`src/rtl/hms_time_counter_pkg.sv`:
```
// Shared definitions for the hours/minutes/seconds time-of-day counter.
//   mode_e         : mode FSM encoding, also the value driven on the mode output
//   *_MAX_BCD      : last legal packed-BCD value of the seconds/minutes fields
//   to_bcd         : converts a small integer (0..99) to packed {tens,ones} BCD
//   hr_mod_legal   : true for the supported hour moduli (12 and 24)
//   hr_max_bcd     : last legal hour value as packed BCD for a given modulus
package hms_time_counter_pkg;

    typedef enum logic [1:0] {
        MODE_RUN     = 2'b00,
        MODE_SET_HR  = 2'b01,
        MODE_SET_MIN = 2'b10,
        MODE_ILLEGAL = 2'b11
    } mode_e;

    localparam logic [7:0] SEC_MAX_BCD = 8'h59;
    localparam logic [7:0] MIN_MAX_BCD = 8'h59;

    function automatic logic [7:0] to_bcd(input int unsigned v);
        return {4'(v / 10), 4'(v % 10)};
    endfunction

    function automatic bit hr_mod_legal(input int unsigned m);
        return (m == 12) || (m == 24);
    endfunction

    function automatic logic [7:0] hr_max_bcd(input int unsigned m);
        return to_bcd(m - 1);
    endfunction

endpackage

```
`src/rtl/hms_time_counter_if.sv`:
```
// Signal bundle between the tick generator / button front end and the
// time counter, plus the counter's display-side outputs.
//   tick       : one-cycle 1 Hz pulse
//   mode_btn   : debounced level, rising edge advances the mode FSM
//   inc_btn    : debounced level, rising edge increments the selected field
//   sec_bcd    : seconds, packed BCD 00..59
//   min_bcd    : minutes, packed BCD 00..59
//   hr_bcd     : hours, packed BCD 00..HR_MOD-1
//   mode       : 00 RUN, 01 SET_HR, 10 SET_MIN
//   day_pulse  : one-cycle pulse on the last-second-of-day rollover
// master drives the inputs and observes the outputs; slave is the counter.
interface hms_time_counter_if;
    logic       tick;
    logic       mode_btn;
    logic       inc_btn;
    logic [7:0] sec_bcd;
    logic [7:0] min_bcd;
    logic [7:0] hr_bcd;
    logic [1:0] mode;
    logic       day_pulse;

    modport master (
        output tick, mode_btn, inc_btn,
        input  sec_bcd, min_bcd, hr_bcd, mode, day_pulse
    );

    modport slave (
        input  tick, mode_btn, inc_btn,
        output sec_bcd, min_bcd, hr_bcd, mode, day_pulse
    );
endinterface

```
`src/rtl/hms_time_counter_bcd_mod_counter.sv`:
```
// Two-digit packed-BCD counter that wraps after MAX_BCD.
//   clk, reset : clock and synchronous active-high reset (value -> 00)
//   inc        : advance by one this cycle
//   clr        : load 00 this cycle (wins over inc)
//   value      : registered {tens,ones} BCD value
//   wrap       : combinational, high when inc is asserted while value == MAX_BCD
module bcd_mod_counter #(
    parameter logic [7:0] MAX_BCD = 8'h59
) (
    input  logic       clk,
    input  logic       reset,
    input  logic       inc,
    input  logic       clr,
    output logic [7:0] value,
    output logic       wrap
);

    logic [7:0] value_d;

    assign wrap = inc && (value == MAX_BCD);

    always_comb begin
        value_d = value;
        if (clr) begin
            value_d = 8'h00;
        end else if (inc) begin
            // The packed compare is numeric for legal digits; any corrupt value
            // (ones digit > 9, or beyond the modulus) also lands here and recovers to 00.
            if ((value[3:0] > 4'd9) || (value >= MAX_BCD)) begin
                value_d = 8'h00;
            end else if (value[3:0] == 4'd9) begin
                value_d = {value[7:4] + 4'd1, 4'd0};
            end else begin
                value_d = {value[7:4], value[3:0] + 4'd1};
            end
        end
    end

    always_ff @(posedge clk) begin
        if (reset) begin
            value <= 8'h00;
        end else begin
            value <= value_d;
        end
    end

endmodule

```
`src/rtl/hms_time_counter.sv`:
```
// Time-of-day counter: seconds/minutes/hours in packed BCD advanced by the
// 1 Hz tick, with a RUN / SET_HR / SET_MIN mode FSM driven by two buttons.
//   clk    : system clock
//   reset  : synchronous, active-high
//   bus    : hms_time_counter_if.slave (tick, buttons in; BCD fields, mode,
//            day_pulse out)
// Priority in one cycle is mode edge > inc edge > tick; whichever loses is
// dropped, not deferred.
module hms_time_counter
    import hms_time_counter_pkg::*;
#(
    parameter int unsigned HR_MOD = 24
) (
    input  logic                  clk,
    input  logic                  reset,
    hms_time_counter_if.slave     bus
);

    if (!hr_mod_legal(HR_MOD)) begin : g_hr_mod_check
        $error("hms_time_counter: HR_MOD must be 12 or 24");
    end

    localparam logic [7:0] HR_MAX_BCD = hr_max_bcd(HR_MOD);

    // Button history starts at 1 so a button already held when reset is
    // released does not register as a press.
    logic mode_btn_q;
    logic inc_btn_q;
    logic mode_edge;
    logic inc_edge;

    always_ff @(posedge clk) begin
        if (reset) begin
            mode_btn_q <= 1'b1;
            inc_btn_q  <= 1'b1;
        end else begin
            mode_btn_q <= bus.mode_btn;
            inc_btn_q  <= bus.inc_btn;
        end
    end

    assign mode_edge = bus.mode_btn & ~mode_btn_q;
    assign inc_edge  = bus.inc_btn  & ~inc_btn_q;

    // Mode FSM: the registered state is the mode output.
    mode_e state_q;
    mode_e state_d;

    always_ff @(posedge clk) begin
        if (reset) begin
            state_q <= MODE_RUN;
        end else begin
            state_q <= state_d;
        end
    end

    logic sec_inc;
    logic sec_clr;
    logic min_inc;
    logic hr_inc;
    logic sec_wrap;
    logic min_wrap;
    logic hr_wrap;
    logic day_pulse_d;

    always_comb begin
        state_d     = state_q;
        sec_inc     = 1'b0;
        sec_clr     = 1'b0;
        min_inc     = 1'b0;
        hr_inc      = 1'b0;
        day_pulse_d = 1'b0;
        case (state_q)
            MODE_RUN: begin
                if (mode_edge) begin
                    state_d = MODE_SET_HR;
                    sec_clr = 1'b1;
                end else begin
                    sec_inc = bus.tick;
                end
                // Carry chain; the wrap flags are already gated by each stage's inc.
                min_inc     = sec_wrap;
                hr_inc      = min_wrap;
                day_pulse_d = hr_wrap;
            end
            MODE_SET_HR: begin
                if (mode_edge) begin
                    state_d = MODE_SET_MIN;
                end else begin
                    hr_inc = inc_edge;
                end
            end
            MODE_SET_MIN: begin
                if (mode_edge) begin
                    state_d = MODE_RUN;
                end else begin
                    min_inc = inc_edge;
                end
            end
            default: begin
                state_d = MODE_RUN;
            end
        endcase
    end

    logic [7:0] sec_val;
    logic [7:0] min_val;
    logic [7:0] hr_val;

    bcd_mod_counter #(.MAX_BCD(SEC_MAX_BCD)) u_sec (
        .clk   (clk),
        .reset (reset),
        .inc   (sec_inc),
        .clr   (sec_clr),
        .value (sec_val),
        .wrap  (sec_wrap)
    );

    bcd_mod_counter #(.MAX_BCD(MIN_MAX_BCD)) u_min (
        .clk   (clk),
        .reset (reset),
        .inc   (min_inc),
        .clr   (1'b0),
        .value (min_val),
        .wrap  (min_wrap)
    );

    bcd_mod_counter #(.MAX_BCD(HR_MAX_BCD)) u_hr (
        .clk   (clk),
        .reset (reset),
        .inc   (hr_inc),
        .clr   (1'b0),
        .value (hr_val),
        .wrap  (hr_wrap)
    );

    logic day_pulse_q;

    always_ff @(posedge clk) begin
        if (reset) begin
            day_pulse_q <= 1'b0;
        end else begin
            day_pulse_q <= day_pulse_d;
        end
    end

    assign bus.sec_bcd   = sec_val;
    assign bus.min_bcd   = min_val;
    assign bus.hr_bcd    = hr_val;
    assign bus.mode      = state_q;
    assign bus.day_pulse = day_pulse_q;

endmodule

```
`src/flat_wrapper.sv`:
```
// flat-port wrapper written by rule: the top's interface ports become plain ports
module hms_time_counter_flat import hms_time_counter_pkg::*;
#(
    parameter int unsigned HR_MOD = 24
)
  (clk, reset, bus_tick, bus_mode_btn, bus_inc_btn, bus_sec_bcd, bus_min_bcd, bus_hr_bcd, bus_mode, bus_day_pulse);
  hms_time_counter_if bus_i ();
  input  logic clk;
  input  logic reset;
  input wire logic [$bits(bus_i.tick)-1:0] bus_tick;
  input wire logic [$bits(bus_i.mode_btn)-1:0] bus_mode_btn;
  input wire logic [$bits(bus_i.inc_btn)-1:0] bus_inc_btn;
  output wire logic [$bits(bus_i.sec_bcd)-1:0] bus_sec_bcd;
  output wire logic [$bits(bus_i.min_bcd)-1:0] bus_min_bcd;
  output wire logic [$bits(bus_i.hr_bcd)-1:0] bus_hr_bcd;
  output wire logic [$bits(bus_i.mode)-1:0] bus_mode;
  output wire logic [$bits(bus_i.day_pulse)-1:0] bus_day_pulse;
  assign bus_i.tick = bus_tick;
  assign bus_i.mode_btn = bus_mode_btn;
  assign bus_i.inc_btn = bus_inc_btn;
  assign bus_sec_bcd = bus_i.sec_bcd;
  assign bus_min_bcd = bus_i.min_bcd;
  assign bus_hr_bcd = bus_i.hr_bcd;
  assign bus_mode = bus_i.mode;
  assign bus_day_pulse = bus_i.day_pulse;
  hms_time_counter #(.HR_MOD(HR_MOD)) u_core (.clk(clk), .reset(reset), .bus(bus_i));
endmodule
```
`config.mk`:
```
export PLATFORM = asap7
export DESIGN_NAME = hms_time_counter_flat
export DESIGN_NICKNAME = d
export VERILOG_FILES = /design/src/rtl/hms_time_counter_pkg.sv /design/src/rtl/hms_time_counter_if.sv /design/src/rtl/hms_time_counter_bcd_mod_counter.sv /design/src/rtl/hms_time_counter.sv /design/src/flat_wrapper.sv
export SDC_FILE = /design/constraint.sdc
export NUM_CORES = 1
export LEC_CHECK = 0
export BUFFER_PORTS_ARGS = -buffer_cell BUFx2_ASAP7_75t_R
export CAP_MARGIN = 10
export CORE_UTILIZATION = 54
export CORNER = BC
export CTS_CLUSTER_DIAMETER = 15
export DETAILED_ROUTE_END_ITERATION = 7
export GPL_TIMING_DRIVEN = 0
export PLACE_DENSITY = 0.8
export SLEW_MARGIN = 15
export SYNTH_ARGS = -nofsm -noshare
export SYNTH_HDL_FRONTEND = slang
export SYNTH_SLANG_ARGS = --single-unit
export TNS_END_PERCENT = 100
```
`constraint.sdc`:
```
# times in ps, capacitances in fF
create_clock -name clk -period 250 [get_ports clk]
set_clock_uncertainty 15 [all_clocks]
set_input_delay 50 -clock clk [delete_from_list [all_inputs] [get_ports clk]]
set_output_delay 50 -clock clk [all_outputs]
set_load 1 [all_outputs]
```
==> Word level (Yosys, flattened, before mapping) <==
Index checks and enable logic that the tools add are counted.
Widths: inputs -> output; s select.
{ "op_classes": {"n_reduce_logical": 16, "bitwise": 5, "muxes": 17, "order_cmp": 6, "addsub": 6, "n_eq_ne": 11} }
{ "op_table": {"columns": ["op", "count"], "rows": [
  ["$mux 8", 6],
  ["$add 4x1->4 const B", 6],
  ["$eq 8x7->1 const B", 2],
  ["$ge 8x7->1 const B", 2],
  ["$eq 4x4->1 const B", 3],
  ["$gt 4x4->1 const B", 3],
  ["$eq 8x6->1 const B", 1],
  ["$ge 8x6->1 const B", 1],
  ["$mux 2", 3],
  ["$ne 2x1->1 const B", 3],
  ["$pmux 2 s3", 1],
  ["$reduce_and 2->1", 3],
  ["$reduce_bool 2->1", 3],
  ["$mux 1", 5],
  ["$pmux 1 s2", 2],
  ["$reduce_or 2->1", 2],
  ["$logic_and 1x1->1", 3],
  ["$logic_or 1x1->1", 3],
  ["$not 1->1", 3],
  ["$reduce_and 3->1", 1],
  ["$and 1x1->1", 2],
  ["$eq 2x1->1 const B", 1],
  ["$eq 2x2->1 const B", 1],
  ["$logic_not 2->1", 1]
]} }
{ "word_totals": {"wordCells": 71, "regBits": 29, "output_inout_bits": 27} }

==> Logic depth before layout (Yosys ltp) <==
Gate-level depths: netlist (run 1).
{ "depth": {"depth_word": 9, "depth_mapped": 7} }

==> Cells and area by module <==
A second synthesis (run 1) with hierarchy kept.
{ "unflattened": {"cells_unflattened": 190, "area_unflattened_um2": 23.066} }
{ "modules_own_cells": {"columns": ["mod", "instances", "cells_per_inst", "area_each_um2"], "rows": [
  ["bcd_mod_counter at u_core.u_min ...", 2, 56, 6.751],
  ["bcd_mod_counter at u_core.u_hr", 1, 52, 6.153],
  ["hms_time_counter", 1, 26, 3.412]
]} }

==> Worst setup path before layout (run 1) <==
OpenSTA, ideal clock, no wires.
{ "synth_timing": {"path_type": "reg-to-reg", "from": "register u_core.u_min.value[1]", "to": "register u_core.u_hr.value[3]", "setup_ps": 15.1, "required_ps": 219.9, "arrival_ps": 183.7, "path_stages_with_launch": 7, "path_buffers": 0, "period_less_slack_ps": 213.8, "path_slack_ps": 36.2, "cell_sequence": "DFFHQNx1 > NAND2x2 > OR4x1 > OR3x2 > OAI21x1 > AND5x1 > OA21x2"} }
{ "synth_via": {"elab_chain_cells": 3} }
{ "synth_lines": {"columns": ["element", "line_no", "text"], "rows": [
  ["start: declaration", "hms_time_counter_bcd_mod_counter.sv:14", "output logic [7:0] value,"],
  ["start signal: assignment", "hms_time_counter_bcd_mod_counter.sv:43", "value <= value_d;"],
  ["$eq 8x7->1", "hms_time_counter_bcd_mod_counter.sv:20", "assign wrap = inc && (value == MAX_BCD);"],
  ["$logic_and 1x1->1", "hms_time_counter_bcd_mod_counter.sv:20", null],
  ["$pmux 1 s2", "hms_time_counter.sv:73", "case (state_q)"],
  ["end signal: assignment", "hms_time_counter_bcd_mod_counter.sv:43", null],
  ["end: declaration", "hms_time_counter_bcd_mod_counter.sv:14", null]
]} }
Every way passes these cells.
A chain may end at the register's enable or synchronous reset.

==> Worst setup path after layout (run 1) <==
Same ends and word-level chain as after synthesis.

==> results.ini, run 1 <==
[outcome]
status = finished, final reports clean

[clock_tree]
clkSlewWorstSetupHoldPaths_ps = 31
cts_setup_buffers = 0
cts-buffers-inserted = 3
cts.path.max_buffers = 2
postCtsResizedCells = 0
cts_hold_buf = 0
worstSkewPairLatency_ps = 37
cts_tree = done
h-tree-depth = 1
clock-sinks = 25
clock-root-buffer = BUFx2

[job]
maxCapViolCount = 0

[setup_path]
cp-start-kind = register
path_cells = NAND2x2 -> OR4x1 -> OR3x2 -> OAI21x1 -> AND5x1 -> OA21x2
rrSetupSlack_ps = 27
slowest_stage = DFFHQNx1
cp-end-kind = register
crit_arrival_ps = 237
critPathKind = reg -> reg
worstPathMaxFanout = 6
cp_num_buf_inv = 0
cpPeakStageDelay_ps = 53
critPathRequiredTime_ps = 264
cp_top_family = simple AND/OR/NAND/NOR gates

[finish]
layout.area.seq_um2 = 7.29
final_cell_mix = 35 x BUFx2, 26 x INVx1, 25 x DFFHQNx1, 16 x AO21x1, 12 x AND2x2
multi_input_area_um2 = 11.1
layout_commonest_cell = BUFx2
antenna_cells = 0
drive_gt1_share_pct = 37.3
syn_to_final_growth_pct = 18.7
fillers = 203
layout.cells.non_filler = 248
postLayoutCellArea_um2 = 23.9
fin_nets = 210

[logic_synthesis]
ys_types = 28
synthCells = 171
synth_area_um2 = 20.1
seq_area_frac_synth_pct = 36.2
synth_area_per_cell_um2 = 0.118
ys_ff_latch = 25
yosys_warnings = 1

[global_routing]
track_usage_pct = 6.92
gr-total-overflow = 0
grt_pass1_vias = 1471
grt_max_degree = 15
grt_pass1_wl_um = 607

[timing]
hold_violations = 0
final_max_slew_viol_count = 0
min_period_ps = 223
tightest_slew_ps = 43.2
max_freq_ghz = 4.48
relSlewSlack_pct = 86.5
rsz0062_at_grt = false
finalSetupViolations = 0
fin_crit_sh_pct = 89.2
setup_tns_ps = 0

[worst_hold_path]
hold_path_class = in -> reg

[routing]
drc = 0
drt_pass1_iterations = 2
wl_um = 369
num_vias = 1540
wl_m2_um = 135
wl_m4_um = 30
wl_m3_um = 188
dr.max_layer_used = M5
wire_per_inst_um = 1.49
via_per_inst = 6.21
ant_nets = 0
drt_iter0_markers = 62

[place]
hpwl_um = 294
gp_congestion = 0.494
postPlaceCellArea_um2 = 23.4
dp.cells = 244
numPortBuffers = 26

[power_and_ir_drop]
p_switching_w = 0.0000614
power_leakage_nw = 15.7
p_clk_share_pct = 33.2
power.density_nw_per_um2 = 11300
p_int_w = 0.000208
pwr-share-comb_pct = 9.6
pwr-share-seq_pct = 57.2
switching_share_pct = 22.7
peakVddDrop_mv = 3.57

[die]
die_h_um = 8.10
initial_utilization_pct = 56.0
core_area_um2 = 35.9
die_area_um2 = 65.7
die_w_um = 8.10
num_io_pins = 32
num_rows = 22

-- final cells by class --
cell class | instances | area share (%)
multi-input combinational | 112 | 46.6
tap | 44 | 5.37
timing repair buffer | 26 | 7.94
buffer | 7 | 2.20
tie | 4 | 0.733
clock buffer | 4 | 1.89
inverter | 26 | 4.76
sequential | 25 | 30.5
-- per-layer routing --
layer	up-vias	track usage, %
M7	-	0
M5	0	2.49
M6	0	0
M3	82	13.9
M1	643	-
M4	22	2.25
M2	793	15.1
-- power groups by stage --
stage / registers [W] / logic, W / clock network (W)
floorplan: 0.000160 / 0.0000210 / 0
global placement: 0.000160 / 0.0000255 / 0
detailed placement: 0.000160 / 0.0000259 / 0
CTS: 0.000154 / 0.0000259 / 0.0000909
global route: 0.000155 / 0.0000272 / 0.0000943
finish: 0.000154 / 0.0000260 / 0.0000895
-- through the flow --
| step | power (W) | worst slack (ps) | util, % | hold slack, ps |
|---|---|---|---|---|
| after floorplan | 0.000181 | 36.2 | - | 21.0 |
| after global placement | 0.000186 | 28.8 | 65.2 | 22.2 |
| after detailed placement | 0.000186 | 26.8 | 65.2 | 22.8 |
| after CTS | 0.000271 | 27.5 | 66.5 | 11.9 |
| after global routing | 0.000276 | 22.1 | 66.5 | 9.66 |
| final | 0.000270 | 26.9 | 66.5 | 11.6 |
-- worst paths after layout --
kind	startpoint	end	cells past startpoint
worst min register to register	u_core.u_min.value[6]	u_core.u_min.value[6]	1
worst max register to register	u_core.u_min.value[1]	u_core.u_hr.value[3]	6
worst min-delay path	reset	u_core.u_hr.value[5]	2
worst max-delay path	u_core.u_min.value[1]	u_core.u_hr.value[3]	6
-- kinds of logic (layout without fill, tap and decap cells) --
| family | Yosys count | after routing | synth area share (%) |
|---|---|---|---|
| AOI/OAI and AO/OA | 39 | 39 | 19.9 |
| xor gates and xnor gates | 3 | 3 | 2.39 |
| buffers and inverters | 33 | 63 | 8.26 |
| DFF | 25 | 25 | 36.2 |
| other | 1 | 4 | 0.217 |
| and+or+nand+nor | 70 | 70 | 33.0 |
-- synth_stat cells --
cell type / number / area, µm²
AO32x1: 1 / 0.117
OA21x2: 10 / 1.02
AO33x2: 1 / 0.146
OR3x4: 1 / 0.131
AND2x2: 12 / 1.05
AOI22x1: 1 / 0.146
XNOR2x2: 3 / 0.481
AO22x1: 1 / 0.131
OR4x1: 6 / 0.612
AND4x2: 3 / 0.350
OR2x2: 5 / 0.437
NOR2x1: 7 / 0.612
NAND2x2: 1 / 0.146
BUFx2: 6 / 0.437
OR3x1: 3 / 0.262
TIELOx1: 1 / 0.0437
AO21x1: 16 / 1.40
AND3x1: 11 / 0.962
AND4x1: 3 / 0.306
OR3x2: 3 / 0.306
DFFHQNx1: 25 / 7.29
BUFx3: 1 / 0.0875
AOI21x1: 6 / 0.700
NAND2x1: 10 / 0.875
AND5x1: 4 / 0.467
OAI21x1: 3 / 0.350
OR5x1: 1 / 0.117
INVx1: 26 / 1.14
-- sequential cells by signal, summed over array words and instances (netlist names) --
register	flops
u_core.bus.day_pulse	1
u_core.u_sec.value	7
u_core.u_hr.value	6
u_core.bus.mode	2
u_core.inc_btn_q	1
u_core.mode_btn_q	1
u_core.u_min.value	7
No activity file was read; power rests on OpenSTA's default activity.
==> run 2: changes to the inputs <==
--- a/config.mk
+++ b/config.mk
@@ -12,7 +12,7 @@
 export CTS_CLUSTER_DIAMETER = 15
 export DETAILED_ROUTE_END_ITERATION = 7
 export GPL_TIMING_DRIVEN = 0
-export PLACE_DENSITY = 0.8
+export PLACE_DENSITY = 0.85
 export SLEW_MARGIN = 15
 export SYNTH_ARGS = -nofsm -noshare
 export SYNTH_HDL_FRONTEND = slang
==> run 2 against run 1 <==
  * Via count grew 1.2%
  * First-iteration DRC count grew 4.8%
  * Power shrank 8.3%
  * Clock-buffer cell count is the same
  * Fmax grew 0.17%
  * Core utilization shrank 0.45 points
  * Wire length shrank 2.4%
  * Sequential power is essentially flat
  * Worst hold slack gained 0.62 ps
  * Largest cell class unchanged
==> results.ini, run 2 (synthesized netlist as in run 1, its figures left out) <==
[finish]
syn_to_final_growth_pct = 17.9
final_cell_mix = 36 x BUFx2, 26 x INVx1, 25 x DFFHQNx1, 16 x AO21x1, 12 x AND2x2
drive_gt1_share_pct = 37.3
antenna_cells = 0
biggestRegsByFlops = u_core.u_min.value x7, u_core.u_sec.value x7, u_core.u_hr.value x6
layout_commonest_cell = BUFx2
fillers = 196
postLayoutCellArea_um2 = 23.7
fin_nets = 210

[clock_tree]
clock-root-buffer = BUFx2
postCtsResizedCells = 0
cts_hold_buf = 0
cts_tree = done
cts.path.max_buffers = 2
clkSlewWorstSetupHoldPaths_ps = 31
cts-buffers-inserted = 3
cts_setup_buffers = 0
h-tree-depth = 1
clock-sinks = 25
worstSkewPairLatency_ps = 37

[timing]
final_max_slew_viol_count = 0
fin_crit_sh_pct = 89.1
finalSetupViolations = 0
max_freq_ghz = 4.49
min_period_ps = 223
setup_tns_ps = 0
tightest_slew_ps = 46.0
hold_violations = 0
relSlewSlack_pct = 85.6
rsz0062_at_grt = false

[outcome]
status = finished, final reports clean

[power_and_ir_drop]
p_int_w = 0.000186
peakVddDrop_mv = 3.14
switching_share_pct = 24.7
p_clk_share_pct = 27.1
power_leakage_nw = 15.5
pwr-share-comb_pct = 10.4
pwr-share-seq_pct = 62.4
power.density_nw_per_um2 = 10400
p_switching_w = 0.0000610

[setup_path]
critPathRequiredTime_ps = 264
worstPathMaxFanout = 6
crit_arrival_ps = 237
slowest_stage = DFFHQNx1
cp_num_buf_inv = 0
cp-end-kind = register
cp_top_family = simple AND/OR/NAND/NOR gates
path_cells = NAND2x2 -> OR4x1 -> OR3x2 -> OAI21x1 -> AND5x1 -> OA21x2
critPathKind = reg -> reg
cp-start-kind = register
cpPeakStageDelay_ps = 54

[place]
gp_congestion = 0.496
numPortBuffers = 26
hpwl_um = 287
postPlaceCellArea_um2 = 23.4

[die]
initial_utilization_pct = 56.0
die_h_um = 8.10
num_io_pins = 32
core_area_um2 = 35.9
die_area_um2 = 65.7
num_rows = 22
die_w_um = 8.10

[routing]
drt_iter0_markers = 65
drc = 0
wl_m4_um = 34
ant_nets = 0
wl_um = 360
wl_m2_um = 148
wire_per_inst_um = 1.45
drt_pass1_iterations = 2
num_vias = 1558
wl_m3_um = 164
dr.max_layer_used = M5
via_per_inst = 6.28

[global_routing]
grt_pass1_wl_um = 612
track_usage_pct = 6.91
gr-total-overflow = 0
grt_max_degree = 14
grt_pass1_vias = 1445

[job]
maxCapViolCount = 0

[worst_hold_path]
hold_path_class = in -> reg

==> run 2: path summary, 6_finish.rpt <==
path	start	endpoint	slack, ps	cells after the start
worst max-delay path	u_core.u_min.value[1]	u_core.u_hr.value[3]	27	6
worst min-delay path	reset	u_core.u_hr.value[1]	12	2
worst max register to register	u_core.u_min.value[1]	u_core.u_hr.value[3]	27	6
worst min register to register	u_core.u_min.value[6]	u_core.u_min.value[6]	25	1
==> run 2: final cells by class <==
class | instances | area [µm²] | share of cell area, %
tie cells | 4 | 0.175 | 0.738
flip-flops and latches | 25 | 7.29 | 30.7
plain buffers | 7 | 0.525 | 2.21
clock buffers | 4 | 0.292 | 1.23
multi-input cells | 112 | 11.1 | 46.9
inverters | 26 | 1.14 | 4.79
well taps | 44 | 1.28 | 5.41
repair buffers | 26 | 1.90 | 7.99
==> run 2: routing by layer <==
metal	GRT usage, %	up-vias
M2	15.7	803
M3	12.9	97
M4	3.00	15
M7	0	-
M5	2.29	0
M1	-	643
M6	0	0
==> run 2: per-stage QoR <==
step / instances / setup WS, ps / util [%] / total power [W] / hold slack (ps)
after floorplan: 174 / 36.2 / - / 0.000181 / 21.0
after global placement: 244 / 29.2 / 65.2 / 0.000186 / 22.2
after detailed placement: 244 / 26.5 / 65.2 / 0.000186 / 23.6
after CTS: 248 / 28.0 / 66.0 / 0.000248 / 12.3
after global routing: 248 / 22.9 / 66.0 / 0.000254 / 11.5
final: 248 / 27.2 / 66.0 / 0.000247 / 12.2
==> run 2: power groups by stage <==
stage / combinational (W) / sequential (W) / clock [W]
5_1_grt: 0.0000270 / 0.000155 / 0.0000723
6_report: 0.0000258 / 0.000154 / 0.0000672
3_3_place_gp: 0.0000255 / 0.000160 / 0
3_5_place_dp: 0.0000257 / 0.000160 / 0
4_1_cts: 0.0000258 / 0.000154 / 0.0000677
2_1_floorplan: 0.0000210 / 0.000160 / 0
==> run 2: worst register-to-register path, stage delays in order (launching register included) <==
cell and delay [ps]:
DFFHQNx1 54, NAND2x2 11, OR4x1 34, OR3x2 32
OAI21x1 21, AND5x1 33, OA21x2 16
